===== src/rtl/pipe_skid_reg_if.sv =====
// Handshake bundle for pipe_skid_reg.
// Carries the upstream side (in_valid/in_ready/in_ctrl/in_data), the flush
// request, and the downstream side (out_valid/out_ready/out_ctrl/out_data).
//   slave  : the skid register itself
//   master : the environment (upstream + downstream stages)
interface pipe_skid_reg_if #(
  parameter int unsigned DATA_W = 192,
  parameter int unsigned CTRL_W = 8
);
  logic              in_valid;
  logic              in_ready;
  logic [CTRL_W-1:0] in_ctrl;
  logic [DATA_W-1:0] in_data;
  logic              flush;
  logic              out_valid;
  logic              out_ready;
  logic [CTRL_W-1:0] out_ctrl;
  logic [DATA_W-1:0] out_data;

  modport slave (
    input  in_valid, in_ctrl, in_data, flush, out_ready,
    output in_ready, out_valid, out_ctrl, out_data
  );

  modport master (
    output in_valid, in_ctrl, in_data, flush, out_ready,
    input  in_ready, out_valid, out_ctrl, out_data
  );
endinterface


===== src/rtl/pipe_skid_reg.sv =====
// Two-slot skid pipeline register between two instruction pipeline stages.
// The main slot drives the outputs; the skid slot absorbs one instruction when
// downstream stalls, so in_ready depends only on registered state.
// Ports:
//   clk        - clock, rising edge
//   reset      - asynchronous active-high reset
//   bus        - pipe_skid_reg_if.slave: in_* upstream handshake, flush,
//                out_* downstream handshake
//   stall_cnt  - (PIPE_SKID_REG_PERF_EN only) cycles with out_valid & !out_ready
//   bubble_cnt - (PIPE_SKID_REG_PERF_EN only) cycles with !out_valid & out_ready
// Optional feature macro: PIPE_SKID_REG_PERF_EN adds the saturating counters.
module pipe_skid_reg #(
  parameter int unsigned DATA_W = 192,
  parameter int unsigned CTRL_W = 8
) (
  input  logic               clk,
  input  logic               reset,
  pipe_skid_reg_if.slave     bus
`ifdef PIPE_SKID_REG_PERF_EN
  ,
  output logic [31:0]        stall_cnt,
  output logic [31:0]        bubble_cnt
`endif
);

  typedef enum logic [1:0] {StEmpty, StOne, StFull} state_e;

  state_e            state_q;
  logic [CTRL_W-1:0] main_ctrl_q, skid_ctrl_q;
  logic [DATA_W-1:0] main_data_q, skid_data_q;
  logic              in_fire, out_fire;

  // in_ready masked by reset so nothing is accepted while reset is held.
  assign bus.in_ready  = (state_q != StFull) & ~reset;
  assign bus.out_valid = (state_q != StEmpty);
  assign bus.out_ctrl  = main_ctrl_q;
  assign bus.out_data  = main_data_q;

  assign in_fire  = bus.in_valid & bus.in_ready;
  assign out_fire = bus.out_valid & bus.out_ready;

  always_ff @(posedge clk or posedge reset) begin
    if (reset) begin
      state_q     <= StEmpty;
      main_ctrl_q <= '0;
      main_data_q <= '0;
      skid_ctrl_q <= '0;
      skid_data_q <= '0;
    end else if (bus.flush) begin
      // Squash everything; main_data is left as-is (don't-care on a bubble).
      state_q     <= StEmpty;
      main_ctrl_q <= '0;
      skid_ctrl_q <= '0;
    end else begin
      case (state_q)
        StEmpty: begin
          if (in_fire) begin
            main_ctrl_q <= bus.in_ctrl;
            main_data_q <= bus.in_data;
            state_q     <= StOne;
          end
        end
        StOne: begin
          if (in_fire && out_fire) begin
            main_ctrl_q <= bus.in_ctrl;
            main_data_q <= bus.in_data;
          end else if (in_fire) begin
            skid_ctrl_q <= bus.in_ctrl;
            skid_data_q <= bus.in_data;
            state_q     <= StFull;
          end else if (out_fire) begin
            main_ctrl_q <= '0;  // bubble: control bits forced low
            state_q     <= StEmpty;
          end
        end
        StFull: begin
          if (out_fire) begin
            main_ctrl_q <= skid_ctrl_q;
            main_data_q <= skid_data_q;
            state_q     <= StOne;
          end
        end
        default: begin
          state_q     <= StEmpty;
          main_ctrl_q <= '0;
        end
      endcase
    end
  end

`ifdef PIPE_SKID_REG_PERF_EN
  // Saturating counters; only reset clears them, flush has no effect.
  always_ff @(posedge clk or posedge reset) begin
    if (reset) begin
      stall_cnt  <= '0;
      bubble_cnt <= '0;
    end else begin
      if (bus.out_valid && !bus.out_ready && (stall_cnt != 32'hFFFF_FFFF)) begin
        stall_cnt <= stall_cnt + 32'd1;
      end
      if (!bus.out_valid && bus.out_ready && (bubble_cnt != 32'hFFFF_FFFF)) begin
        bubble_cnt <= bubble_cnt + 32'd1;
      end
    end
  end
`endif

endmodule


===== src/flat_wrapper.sv =====
// flat-port wrapper written by rule: the top's interface ports become plain ports
module pipe_skid_reg_flat 
#(
  parameter int unsigned DATA_W = 192,
  parameter int unsigned CTRL_W = 8
)
  (clk, reset, bus_in_valid, bus_in_ctrl, bus_in_data, bus_flush, bus_out_ready, bus_in_ready, bus_out_valid, bus_out_ctrl, bus_out_data);
  pipe_skid_reg_if #(.DATA_W(DATA_W), .CTRL_W(CTRL_W)) bus_i ();
  input  logic clk;
  input  logic reset;
  input wire logic [$bits(bus_i.in_valid)-1:0] bus_in_valid;
  input wire logic [$bits(bus_i.in_ctrl)-1:0] bus_in_ctrl;
  input wire logic [$bits(bus_i.in_data)-1:0] bus_in_data;
  input wire logic [$bits(bus_i.flush)-1:0] bus_flush;
  input wire logic [$bits(bus_i.out_ready)-1:0] bus_out_ready;
  output wire logic [$bits(bus_i.in_ready)-1:0] bus_in_ready;
  output wire logic [$bits(bus_i.out_valid)-1:0] bus_out_valid;
  output wire logic [$bits(bus_i.out_ctrl)-1:0] bus_out_ctrl;
  output wire logic [$bits(bus_i.out_data)-1:0] bus_out_data;
  assign bus_i.in_valid = bus_in_valid;
  assign bus_i.in_ctrl = bus_in_ctrl;
  assign bus_i.in_data = bus_in_data;
  assign bus_i.flush = bus_flush;
  assign bus_i.out_ready = bus_out_ready;
  assign bus_in_ready = bus_i.in_ready;
  assign bus_out_valid = bus_i.out_valid;
  assign bus_out_ctrl = bus_i.out_ctrl;
  assign bus_out_data = bus_i.out_data;
  pipe_skid_reg #(.DATA_W(DATA_W), .CTRL_W(CTRL_W)) u_core (.clk(clk), .reset(reset), .bus(bus_i));
endmodule

===== config.mk =====
export PLATFORM = asap7
export DESIGN_NAME = pipe_skid_reg_flat
export DESIGN_NICKNAME = d
export VERILOG_FILES = /design/src/rtl/pipe_skid_reg_if.sv /design/src/rtl/pipe_skid_reg.sv /design/src/flat_wrapper.sv
export SDC_FILE = /design/constraint.sdc
export NUM_CORES = 1
export LEC_CHECK = 0
export BUFFER_PORTS_ARGS = -buffer_cell BUFx2_ASAP7_75t_R
export CORE_ASPECT_RATIO = 1.75
export CORE_MARGIN = 1.5
export CORE_UTILIZATION = 57
export CORNER = WC
export CTS_CLUSTER_DIAMETER = 5
export CTS_CLUSTER_SIZE = 20
export DETAILED_ROUTE_END_ITERATION = 10
export PLACE_DENSITY = 0.79
export RECOVER_POWER = 50
export SETUP_SLACK_MARGIN = 30.0
export SYNTH_ARGS = -nofsm -noshare
export SYNTH_HDL_FRONTEND = slang
export SYNTH_SLANG_ARGS = --single-unit

===== constraint.sdc =====
# times in ps, capacitances in fF
create_clock -name clk -period 5180 [get_ports clk]
set_clock_uncertainty 20 [all_clocks]
set_input_delay 1295 -clock clk [delete_from_list [all_inputs] [get_ports clk]]
set_output_delay 1295 -clock clk [all_outputs]
set_load 2 [all_outputs]

==> results, run 1 <==
- The flow ran to the end, but the final reports show violations.
- The final reports fail on slew limit.
- The max-slew violation total from the final report is about 460.
- The count of input and output buffers is about 410.
- The worst-margin pin slew is between 600 and 700 ps.
- The layout cell share with drive strength beyond 1 is 39.74%.
- The area growth from synthesis to layout is 18.87%.
- The final hold slack is between 60 and 70 ps.
- The analysis attributes to cell leakage a power of 3429 nW.
- The first routing iteration left 876 violations.
- The highest clock rate is roughly 330 MHz.
- Routability-driven placement finished with a final weighted congestion of just under 0.6.
- The first-pass GRT wire length is approximately 11 mm.
- In the layout the commonest cells are BUFx2 (419), INVx1 (405), DFFASRHQNx1 (402), TIEHIx1 (402), OA21x2 (385).
- The synthesized design contains about 400 register bits.
- The most numerous cell type found on the critical path is BUFx2.
- The share of synthesized flip-flops with an asynchronous set or reset is 100.0%.
- The most used flip-flop cell after synthesis is DFFASRHQNx1.
- Among all stages on the critical path, the largest delay is contributed by INVx1.
- The number of rows in the core area is 111.
- The setup total negative slack is 0 ps.
- The top cell type by total area after synthesis is DFFASRHQNx1.
- The worst pin sits at a relative slew slack of -100.4%.
- Setup repair after global routing left no endpoint under its margin.
- The total power draw is between 200 and 250 uW.
- Across every metal layer, demand over resource in global routing totals roughly an eighth.
- The clock latency on the worst-skew pair is 127 ps.
- In this run, distinct cell masters in the synthesized netlist total 29.
- The final cell area excluding filler cells is 352.1 sq um.
- The number of sinks on the clock net is approximately 400.
- Once placement finished, the instance area stood at 335.1 sq um.
- The number of gates resized after CTS was 0.
- The ratio of total power to cell area is ~650 nW/um^2.
- The final critical path time including I/O delays and setup is roughly 3000 ps.
- The buffer levels on the longest clock path is 3.
- The type of the worst min-delay path is register to register.
- For this design the top-level I/O count stands at 407.
- The startpoint kind of the worst setup timing path is an input port.
- The clock-pin slew on the worst setup and hold paths is 19 ps.
- Along the worst path, the maximum fanout reaches 47.
- The worst setup path is of the input port to output port kind.
- At the end of the flow, the number of nets in the layout was ~2,900.
- In this design, the stage delay of the slowest critical-path cell is 254 ps.
- The detail-routed net length per standard cell is approximately 2.5 microns.
- The most frequent standard cell in the layout excluding fill and tap cells is BUFx2.
- The proportion of synthesized chip area in sequential cells is 51.44%.
- The pre-antenna-repair detailed-routing pass consisted of 5 iterations.
- The uppermost metal layer occupied by signal nets is M6.
- Wire segments on M4 add up to around 1.4 mm in the final route.
- The number of clock buffers added by TritonCTS is 37.
- The total area inside the core boundary comes to 514.6 sq um.
- Clock tree synthesis selected as its root buffer the cell BUFx8.
- The maximum level of the CTS H-tree is 2.
- STA puts the critical path data arrival time at 1723 ps.
- The number of buffers inserted by hold repair at cts is 0.
- After clock tree synthesis, the setup repair step added 0 buffers.
- The final layout contains routed wiring with a total length of 7.471 mm.
- Setup violations remaining at the end of the flow were counted as 0.
- The length of routed M3 wiring is ~3.4 mm.
- The worst setup path is captured at an output port.
- The gate count of the mapped netlist is 2,013.
- The share of Yosys cell area claimed by the top area cell type is between 50% and 60%.
- The number of synthesis warnings is 1.
- For this configuration, the core starts out at a cell density of between 50 and 60%.
- The residual overflow from global routing is 0.
- The DRC violations left is 0.
- In this run the horizontal extent of the chip is about 20 microns.
- After detailed routing, the wire length on M2 is 2.346 mm.
- By area the synthesized netlist is led by DFFASRHQNx1 (51%), OA21x2 (13%), AO221x1 (9.5%).
- The number of maximum-capacitance violations is 0.
- The number of global-route vias before repair is roughly 20,000.
- The post-route antenna net violation count is 0.
- The maximum number of pins on one net before global-route repair is approximately 110.
- The detailed router placed between 20,000 and 25,000 vias in this run.
- Using the TritonRoute via totals, the vias-per-cell ratio works out to ~7.6.
- The per-instance average area after synthesis is ~0.15 sq um.
- The repair_antennas step left the layout with diodes totalling 0.
- Dividing the final minimum period by the clock period gives approximately 59%.
- The number of hold-slack violations in the final timing report was 0.
- The die boundary height is approximately 33 microns.
- The overall die area is about 670 sq um.
- The data required time at the worst endpoint is 3865 ps.
- The worst-case IR drop observed on VDD is 0.2518 mV.
- Walking the worst path, the cells encountered are BUFx2 > INVx1 > AND2x2 > BUFx2.
- TritonCTS built the clock tree.
- The combined area of all synthesized cells is between 200 and 300 sq um.
- The half-perimeter wire length after placement is between 4 and 5 mm.
report_power, final:
| part | switching, mW | total [mW] | internal (mW) |
|---|---|---|---|
| clock network | 0.0319 | 0.0736 | 0.0414 |
| registers | 0.00537 | 0.0954 | 0.0890 |
| logic | 0.0301 | 0.0610 | 0.0287 |
| total | 0.0674 | 0.230 | 0.159 |
synth_stat cells, drive strengths merged (5+ instances only):
cell and n:
AND2 10, AND3 193, AO21 12, AO22 8, AO221 193, AOI22 9, BUF 176, DFFASRHQN 402
INV 406, NAND2 5, OA21 385, OAI22 8, OR2 193
layout make-up:
class | instances | area [sq um]
repair buffers | 433 | 32.89
flip-flops and latches | 402 | 152.4
multi-input cells | 1028 | 108.5
well taps | 222 | 6.474
fillers | 2573 | 162.5
inverters | 406 | 17.80
clock inverters | 21 | 4.272
clock buffers | 43 | 12.20
tie cells | 402 | 17.58
registers in the layout, indices dropped and copies added (netlist names):
name and flops:
u_core.skid_ctrl_q 8, u_core.state_q 2, u_core.bus.out_data 192, u_core.skid_data_q 192, u_core.bus.out_ctrl 8
metal layers:
metal	track usage [%]	vias to the layer above
M4	5.579	243
M1	-	7710
M3	24.77	2548
M5	2.630	2
M6	0	0
M7	0	-
M2	31.10	11950
cells by family after synthesis:
logic type | count (synthesis) | share of synthesized area, %
AOI/OAI and AO/OA | 617 | 24.41
buffers and inverters | 582 | 11.92
and+or+nand+nor | 411 | 12.22
DFF | 402 | 51.44
other | 1 | 0.01477
metrics by stage:
stage | std cells | utilization [%] | setup slack (ps)
floorplan | 2414 | - | 339.4
global placement | 2891 | 65.11 | 2365
CTS | 2955 | 68.31 | 2365
detailed placement | 2891 | 65.11 | 2364
finish | 2957 | 68.42 | 2142
global route | 2957 | 68.42 | 2119
worst paths after layout:
check,startpoint,to,cells past startpoint,slack (ps)
worst max-delay path,reset,bus_in_ready,4,2142
worst min-delay path,u_core.bus.out_ctrl[2],u_core.bus.out_ctrl[2],1,64
worst max register to register,u_core.state_q[0],u_core.bus.out_data[70],8,4255
worst min register to register,u_core.bus.out_ctrl[2],u_core.bus.out_ctrl[2],1,64
max in group asynchronous,reset,u_core.skid_data_q[170],4,3001
min in group asynchronous,reset,u_core.skid_ctrl_q[0],2,1328
critical path, delay by kind of cell:
kind / cells / cell delay [ps]
buffers and inverters: 3 / 326
AND/OR/NAND/NOR: 1 / 95
(Power assumes the default switching activity.)
==> inputs of run 2 (changes only) <==
--- a/config.mk
+++ b/config.mk
@@ -8,12 +8,12 @@
 export BUFFER_PORTS_ARGS = -buffer_cell BUFx2_ASAP7_75t_R
 export CORE_ASPECT_RATIO = 1.75
 export CORE_MARGIN = 1.5
-export CORE_UTILIZATION = 57
+export CORE_UTILIZATION = 52
 export CORNER = WC
 export CTS_CLUSTER_DIAMETER = 5
 export CTS_CLUSTER_SIZE = 20
 export DETAILED_ROUTE_END_ITERATION = 10
-export PLACE_DENSITY = 0.79
+export PLACE_DENSITY = 0.76
 export RECOVER_POWER = 50
 export SETUP_SLACK_MARGIN = 30.0
 export SYNTH_ARGS = -nofsm -noshare
==> constraint.sdc (replaced) <==
# times in ps, capacitances in fF
create_clock -name clk -period 2660 [get_ports clk]
set_clock_uncertainty 20 [all_clocks]
set_input_delay 665 -clock clk [delete_from_list [all_inputs] [get_ports clk]]
set_output_delay 665 -clock clk [all_outputs]
set_load 2 [all_outputs]
==> results, run 2 (synthesis gave the netlist of run 1 again) <==
- The combinational fraction of design power is 25.3% (-1.2 points).
- The number of vias per cell after detailed routing is 7.544 (-0.65%).
- The total power draw is 459.6 uW (+100%).
- The worst slew margin relative to its limit is -135.6% (-35 points).
- The number of buffers created by CTS is 41 (+11%).
- The setup path with the least slack is of type input port to output port.
- The I/O pin count was 407 (unchanged).
- The number of inserted filler cells in the final layout was 2,947 (+15%).
- The maximum number of pins on one net before global-route repair is 114 (+0.88%).
- The run finished, with violations left.
- The number of sinks on the clock net is 402 (unchanged).
- The post-route antenna net violation count is 0 (unchanged).
- Setup repair after global routing left no endpoint under its margin.
- The type of element capturing the critical path is an output port.
- The global placer's final weighted congestion was 0.5933 (+2.8%).
- The total wire length after detailed routing is 7.611 mm (+1.9%).
- The count of cells resized by post-cts repair was 0 (unchanged).
- The iteration count of the initial detailed-routing pass is 5 (unchanged).
- The die width is 21.04 microns (+4.0%).
- The number of global-route vias before repair was 20,490 (+0.75%).
- The clock share of power came to 34.5% (+2.5 points).
- The final critical path takes up about 70% of the cycle.
- In this run the worst hold path is classified as register to register.
- The length of routed wiring on M2 came to 2.341 mm (-0.21%).
- The maximum level of the CTS H-tree is 2 (unchanged).
- The worst-path maximum fanout came to 58 (+23%).
- The worst path in the final design needs a cycle of approximately 1900 ps, including I/O delays and setup.
- The first-iteration detailed-routing DRC count is 834 (-4.8%).
- The internal power contribution is 319.6 uW (+100%).
- The number of rows in the core area is 116 (+4.5%).
- The number of maximum-capacitance violations is 1 (+1).
- The most frequent standard cell in the layout excluding fill and tap cells is BUFx2.
- The max-slew violation total from the final report came to 681 (+48%).
- The half-perimeter wire length after placement was 4.751 mm (+1.5%).
- The data arrival time at the worst-slack endpoint came to 1183 ps (-539 ps).
- The library cells used most frequently in the layout, excluding fill and tap cells, are BUFx2 (417), INVx1 (405), DFFASRHQNx1 (402), TIEHIx1 (402), OA21x2 (385).
- The final hold slack came to 63.67 ps (+0.001400 ps).
- The ratio of total power to cell area is 1301 nW/um^2 (+99%).
- The die boundary height is 34.57 microns (+4.3%).
- The net count of the finished layout came to 2,915 (unchanged).
- The length of routed M3 wiring was 3.542 mm (+2.8%).
- The detail-routed net length per standard cell is 2.560 microns (+1.3%).
- The sequential fraction of design power came to 40.2% (-1.3 points).
- The clock-pin slew on the worst setup and hold paths was 18 ps (about the same).
- The layout cell share with drive strength beyond 1 came to 39.88% (+0.13 points).
- The initial standard-cell utilization of the core is 52.60% (-5.0 points).
- The static power due to leakage is 3448 nW (+0.54%).
- The switching power share of the total is 29.72% (+0.41 points).
- The overall global routing resource usage is 12.25% (-0.69 points).
- The data required time at the worst endpoint is 1975 ps (-1890 ps).
- The clock latency on the worst-skew pair is 137 ps (+10 ps).
- The number of hold-slack violations in the final timing report is 0 (unchanged).
- The number of post-CTS setup repair buffers is 0 (unchanged).
- The worst-margin pin slew is 754.0 ps (+112.6 ps).
- The count of input and output buffers is 406 (unchanged).
- The DRC violations left was 0 (unchanged).
- The startpoint kind of the worst setup timing path is an input port.
- The net switching power figure is 136.6 uW (+100%).
- The antenna diode count is 0 (unchanged).
- The via count of the routed design is 22,430 (-0.12%).
- The maximum resistive drop on vdd is 0.4400 mV (+75%).
- The residual overflow from global routing is 0 (unchanged).
- The TritonCTS clock tree is built.
- The number of buffers inserted by hold repair at cts was 0 (unchanged).
- The setup total negative slack is 0 ps (unchanged).
- The overall die area is 727.5 sq um (+8.5%).
- The first-pass GRT wire length was 11.53 mm (+1.2%).
- Relative to the synthesized area, the layout overhead comes to 19.23%.
- The checks that failed: capacitance limit, slew limit.
- The M4 routed wirelength is 1.350 mm (-6.6%).
- The highest clock rate is roughly 540 MHz.
- The standard cell core area is 563.2 sq um (+9.4%).
- The buffer levels on the longest clock path is 3 (unchanged).
- The tree is rooted in a BUFx8.
- The final count of negative-setup-slack endpoints is 0 (unchanged).
==> run 2: cell count changes in the layout (fill, tap and decap cells not counted), moves of 3 or more <==
| cell | previous run | this run |
|---|---|---|
| BUFx16f | 32 | 38 |
| BUFx10 | 4 | 0 |
| INVx6 | 1 | 5 |
| BUFx5 | 8 | 5 |
| CKINVDCx5p33 | 4 | 1 |
| INVx5 | 3 | 6 |
==> run 2: cell type report <==
| cell class | count | area [sq um] | area share [%] |
|---|---|---|---|
| sequential | 402 | 152.4 | 43.15 |
| timing repair buffer | 429 | 31.84 | 9.016 |
| tap | 232 | 6.765 | 1.915 |
| clock buffer | 46 | 13.49 | 3.819 |
| tie | 402 | 17.58 | 4.979 |
| inverter | 406 | 17.80 | 5.040 |
| multi-input combinational | 1028 | 108.5 | 30.72 |
| clock inverter | 28 | 4.826 | 1.366 |
==> run 2: power by group through the flow <==
stage                     clock network [mW]  registers [mW]  logic [mW]
after floorplan                            0           0.187      0.0847
after global placement                     0           0.187       0.114
after detailed placement                   0           0.187       0.115
after CTS                              0.159           0.185       0.116
after global routing                   0.164           0.186       0.122
final                                  0.158           0.185       0.116
==> run 2: worst max-delay path: stages <==
cell	delay [ps]
BUFx2	35
INVx1	317
AND2x2	104
BUFx2	38
==> run 2: final timing paths <==
check | from | end | slack [ps] | cells past startpoint
worst max-delay path | reset | bus_in_ready | 792 | 4
worst min-delay path | u_core.bus.out_ctrl[1] | u_core.bus.out_ctrl[1] | 64 | 1
worst max register to register | u_core.state_q[1] | u_core.bus.out_data[133] | 1636 | 6
worst min register to register | u_core.bus.out_ctrl[1] | u_core.bus.out_ctrl[1] | 64 | 1
max in group asynchronous | reset | u_core.skid_data_q[96] | 1040 | 4
min in group asynchronous | reset | u_core.skid_data_q[147] | 727 | 2
==> run 2: per-layer routing <==
metal,vias up,GRT usage (%),part of all wire (%)
M7,-,0,0
M6,0,0,0.11
M5,10,3.811,4.8
M4,281,5.027,18
M3,2403,24.01,47
M2,12020,27.66,31
M1,7716,-,-
==> run 2: metrics by stage <==
stage	worst slack [ps]	cells	utilization, %	cell area [sq um]
6_report	791.5	2973	62.71	353.2
5_1_grt	757.7	2973	62.71	353.2
4_1_cts	1107	2973	62.78	353.6
3_5_place_dp	1106	2899	59.53	335.3
3_3_place_gp	1110	2899	59.53	335.3
2_1_floorplan	169.6	2414	-	313.8
==> inputs of run 3 (changes only) <==
--- a/config.mk
+++ b/config.mk
@@ -5,15 +5,16 @@
 export SDC_FILE = /design/constraint.sdc
 export NUM_CORES = 1
 export LEC_CHECK = 0
+export ABC_AREA = 1
 export BUFFER_PORTS_ARGS = -buffer_cell BUFx2_ASAP7_75t_R
 export CORE_ASPECT_RATIO = 1.75
 export CORE_MARGIN = 1.5
-export CORE_UTILIZATION = 52
+export CORE_UTILIZATION = 57
 export CORNER = WC
 export CTS_CLUSTER_DIAMETER = 5
 export CTS_CLUSTER_SIZE = 20
 export DETAILED_ROUTE_END_ITERATION = 10
-export PLACE_DENSITY = 0.76
+export PLACE_DENSITY = 0.79
 export RECOVER_POWER = 50
 export SETUP_SLACK_MARGIN = 30.0
 export SYNTH_ARGS = -nofsm -noshare
==> constraint.sdc (replaced) <==
# times in ps, capacitances in fF
create_clock -name clk -period 1900 [get_ports clk]
set_clock_uncertainty 20 [all_clocks]
set_input_delay 475 -clock clk [delete_from_list [all_inputs] [get_ports clk]]
set_output_delay 475 -clock clk [all_outputs]
set_load 2 [all_outputs]
==> results, run 3 <==
- The per-instance average area after synthesis came to 0.1511 sq um (+2.7%).
- The post-route antenna net violation count is 0 (unchanged).
- The worst-case setup slack after placement is 671.8 ps (-434.5 ps).
- The standard cell core area is 524.2 sq um (-6.9%).
- The worst-margin pin slew came to 630.8 ps (-123.2 ps).
- The maximum resistive drop on vdd is 0.8222 mV (+87%).
- The static power due to leakage is 3045 nW (-12%).
- In this run the worst hold path is classified as register to register.
- The final worst-path setup slack was 720.7 ps (-70.82 ps).
- The library cell used most frequently in the layout, excluding fill and tap cells, is BUFx2.
- The share of Yosys cell area claimed by the top area cell type was 50.69% (-0.75 points).
- The worst slew margin relative to its limit is -97.12% (+39 points).
- Setup repair after global routing left no endpoint under its margin.
- The first-pass GRT wire length is 10.19 mm (-12%).
- The total wire length after detailed routing is 6.449 mm (-15%).
- The via count of the routed design is 20,640 (-8.0%).
- The buffer levels on the longest clock path came to 3 (unchanged).
- The layout cell share with drive strength beyond 1 was 25.40% (-14 points).
- The number of sinks on the clock net was 402 (unchanged).
- The data arrival time at the worst-slack endpoint came to 1267 ps (+84 ps).
- The residual overflow from global routing came to 0 (unchanged).
- The die width is 20.36 microns (-3.2%).
- The M2 layer usage reported by global route was 27.26% (-0.40 points).
- The DRC violations left came to 0 (unchanged).
- The die boundary height is 33.38 microns (-3.5%).
- Based on the critical path, the design can be clocked at up to around 850 MHz.
- The antenna diode count is 0 (unchanged).
- The startpoint kind of the worst setup timing path is an input port.
- The number of post-CTS setup repair buffers is 0 (unchanged).
- The maximum level of the CTS H-tree is 2 (unchanged).
- The I/O pin count was 407 (unchanged).
- The overall die area is 679.6 sq um (-6.6%).
- The half-perimeter wire length after placement is 4.553 mm (-4.2%).
- The number of vias per cell after detailed routing is 6.973 (-7.6%).
- The combined area of all synthesized cells was 300.6 sq um (+1.5%).
- The clock period could shrink to 1179 ps.
- The number of buffers created by CTS is 35 (-15%).
- The run finished, with violations left.
- The maximum number of pins on one net before global-route repair was 91 (-20%).
- The final count of negative-setup-slack endpoints came to 0 (unchanged).
- The share of synthesized flip-flops with an asynchronous set or reset is 100.0% (unchanged).
- The master cell of the clock root buffer is BUFx8.
- The final cell area excluding filler cells is 357.5 sq um (+1.2%).
- The top cell type by total area after synthesis is DFFASRHQNx1.
- The M4 track utilization from global routing came to 4.516% (-0.51 points).
- The number of rows in the core area is 112 (-3.4%).
- TritonCTS built the clock tree.
- The net count of the finished layout is 2,915 (unchanged).
- The number of cells traversed by the worst register-to-register path is 8 (+2).
- The proportion of synthesized chip area in sequential cells came to 50.69% (-0.75 points).
- In the layout the commonest cells are BUFx2 (412), OAI21x1 (402), DFFASRHQNx1 (402), TIEHIx1 (402), INVx1 (213).
- The count of cells resized by post-cts repair is 0 (unchanged).
- The clock latency on the worst-skew pair is 126 ps (-11 ps).
- The number of stages on the worst hold path is 3 (+2).
- The data required time at the worst endpoint is 1988 ps (+13 ps).
- Counting instances in the post-synthesis netlist gives the leading cell types as DFFASRHQNx1 (402), OAI21x1 (402), INVx1 (213), NOR2x1 (206), NAND2x1 (197).
- The count of input and output buffers is 406 (unchanged).
- In the post-synthesis netlist, the biggest area contributors are DFFASRHQNx1 (51%), OAI21x1 (16%), OA21x2 (6.5%).
- The number of inserted filler cells in the final layout is 2,574 (-13%).
- The clock-pin slew on the worst setup and hold paths is 20 ps (+2 ps).
- The setup total negative slack was 0 ps (unchanged).
- The number of global-route vias before repair came to 19,000 (-7.2%).
- The cell area reported after detailed placement is 341.3 sq um (+1.8%).
- The number of maximum-capacitance violations came to 0 (-1).
- The final hold slack was 73.93 ps (+10.25 ps).
- From synthesis to final layout, the design area changed by 18.92%.
- The flip-flop and latch count after synthesis is 402 (unchanged).
- The ratio of total power to cell area was 2119 nW/um^2 (+63%).
- The checks that failed: slew limit.
- The type of element capturing the critical path is a register.
- In the finished design, the share of the clock period the worst path needs comes to a little over 60%.
- The number of synthesis warnings is 1 (unchanged).
- The initial standard-cell utilization of the core is 57.35% (+4.8 points).
- The number of hold-slack violations in the final timing report is 0 (unchanged).
- The max-slew violation total from the final report was 324 (-52%).
- The number of buffers inserted by hold repair at cts was 0 (unchanged).
- The most frequently used flop master after synthesis is DFFASRHQNx1.
- The global placer's final weighted congestion is 0.5662 (-4.6%).
- The kind of critical path is input port to register.
- The M3 capacity usage during global routing is 21.98% (-2.0 points).
- The gate count of the mapped netlist was 1,989 (-1.2%).
- The overall global routing resource usage is 11.32% (-0.93 points).
- The detail-routed net length per standard cell is 2.179 microns (-15%).
- The number of distinct library cells after synthesis is 24 (-17%).
- The iteration count of the initial detailed-routing pass is 4 (-1).
- The worst-path maximum fanout is 86 (+48%).
- The first-iteration detailed-routing DRC count was 429 (-49%).
- The layer flagged by global routing as most heavily used is M2.
## run 3: changes by cell type after synthesis, sizes merged, moves of 193 or more
cell,previous run,this run
OA21,385,192
NAND2,5,198
OR2,193,0
NOR2,2,206
OAI21,0,402
AO221,193,0
## run 3: logic make-up after synthesis
| logic type | Yosys count | synth area share, % |
|---|---|---|
| flip-flops | 402 | 50.69 |
| AND/OR/NAND/NOR | 413 | 12.13 |
| buffers and inverters | 366 | 8.594 |
| other | 1 | 0.01455 |
| AO/OA/AOI/OAI | 807 | 28.57 |
## run 3: final timing paths
check,start,endpoint,slack (ps)
worst max-delay path,bus_flush,u_core.skid_data_q[156],721
worst min-delay path,u_core.bus.out_data[56],u_core.bus.out_data[56],74
worst max register to register,u_core.state_q[0],u_core.bus.out_data[67],956
worst min register to register,u_core.bus.out_data[56],u_core.bus.out_data[56],74
max in group asynchronous,reset,u_core.bus.out_data[135],798
min in group asynchronous,reset,u_core.bus.out_data[102],369
## run 3: power breakdown
| part | internal [mW] | switching (mW) |
|---|---|---|
| Sequential | 0.279 | 0.0350 |
| Clock | 0.105 | 0.0859 |
| Combinational | 0.109 | 0.141 |
## run 3: metal layers
layer | share of wire, % | wire [microns]
M3 | 47 | 3039
M5 | 2.9 | 188
M2 | 34 | 2197
M4 | 16 | 1023
M6 | 0 | 0
M7 | 0 | 0
## run 3: final cells by class
type | count | area, sq um | share of cell area (%)
clock buffer | 37 | 11.14 | 3.116
sequential | 402 | 152.4 | 42.63
tap | 224 | 6.532 | 1.827
multi-input combinational | 1220 | 122.4 | 34.22
clock inverter | 26 | 5.249 | 1.468
timing repair buffer | 434 | 32.69 | 9.144
inverter | 215 | 9.564 | 2.675
tie | 402 | 17.58 | 4.918
## run 3: worst max-delay path, stage by stage
cell	delay, ps
BUFx2	35
INVx1	39
AND3x1	119
AND2x4	150
BUFx6f	124
BUFx6f	98
NOR2x1	58
AO21x1	43
## run 3: metrics by stage
step	cells	utilization (%)	total power [mW]
2_1_floorplan	2390	-	0.5061
3_3_place_gp	2897	65.12	0.5640
3_5_place_dp	2897	65.12	0.5697
4_1_cts	2960	68.25	0.7612
5_1_grt	2960	68.20	0.7851
6_report	2960	68.20	0.7577
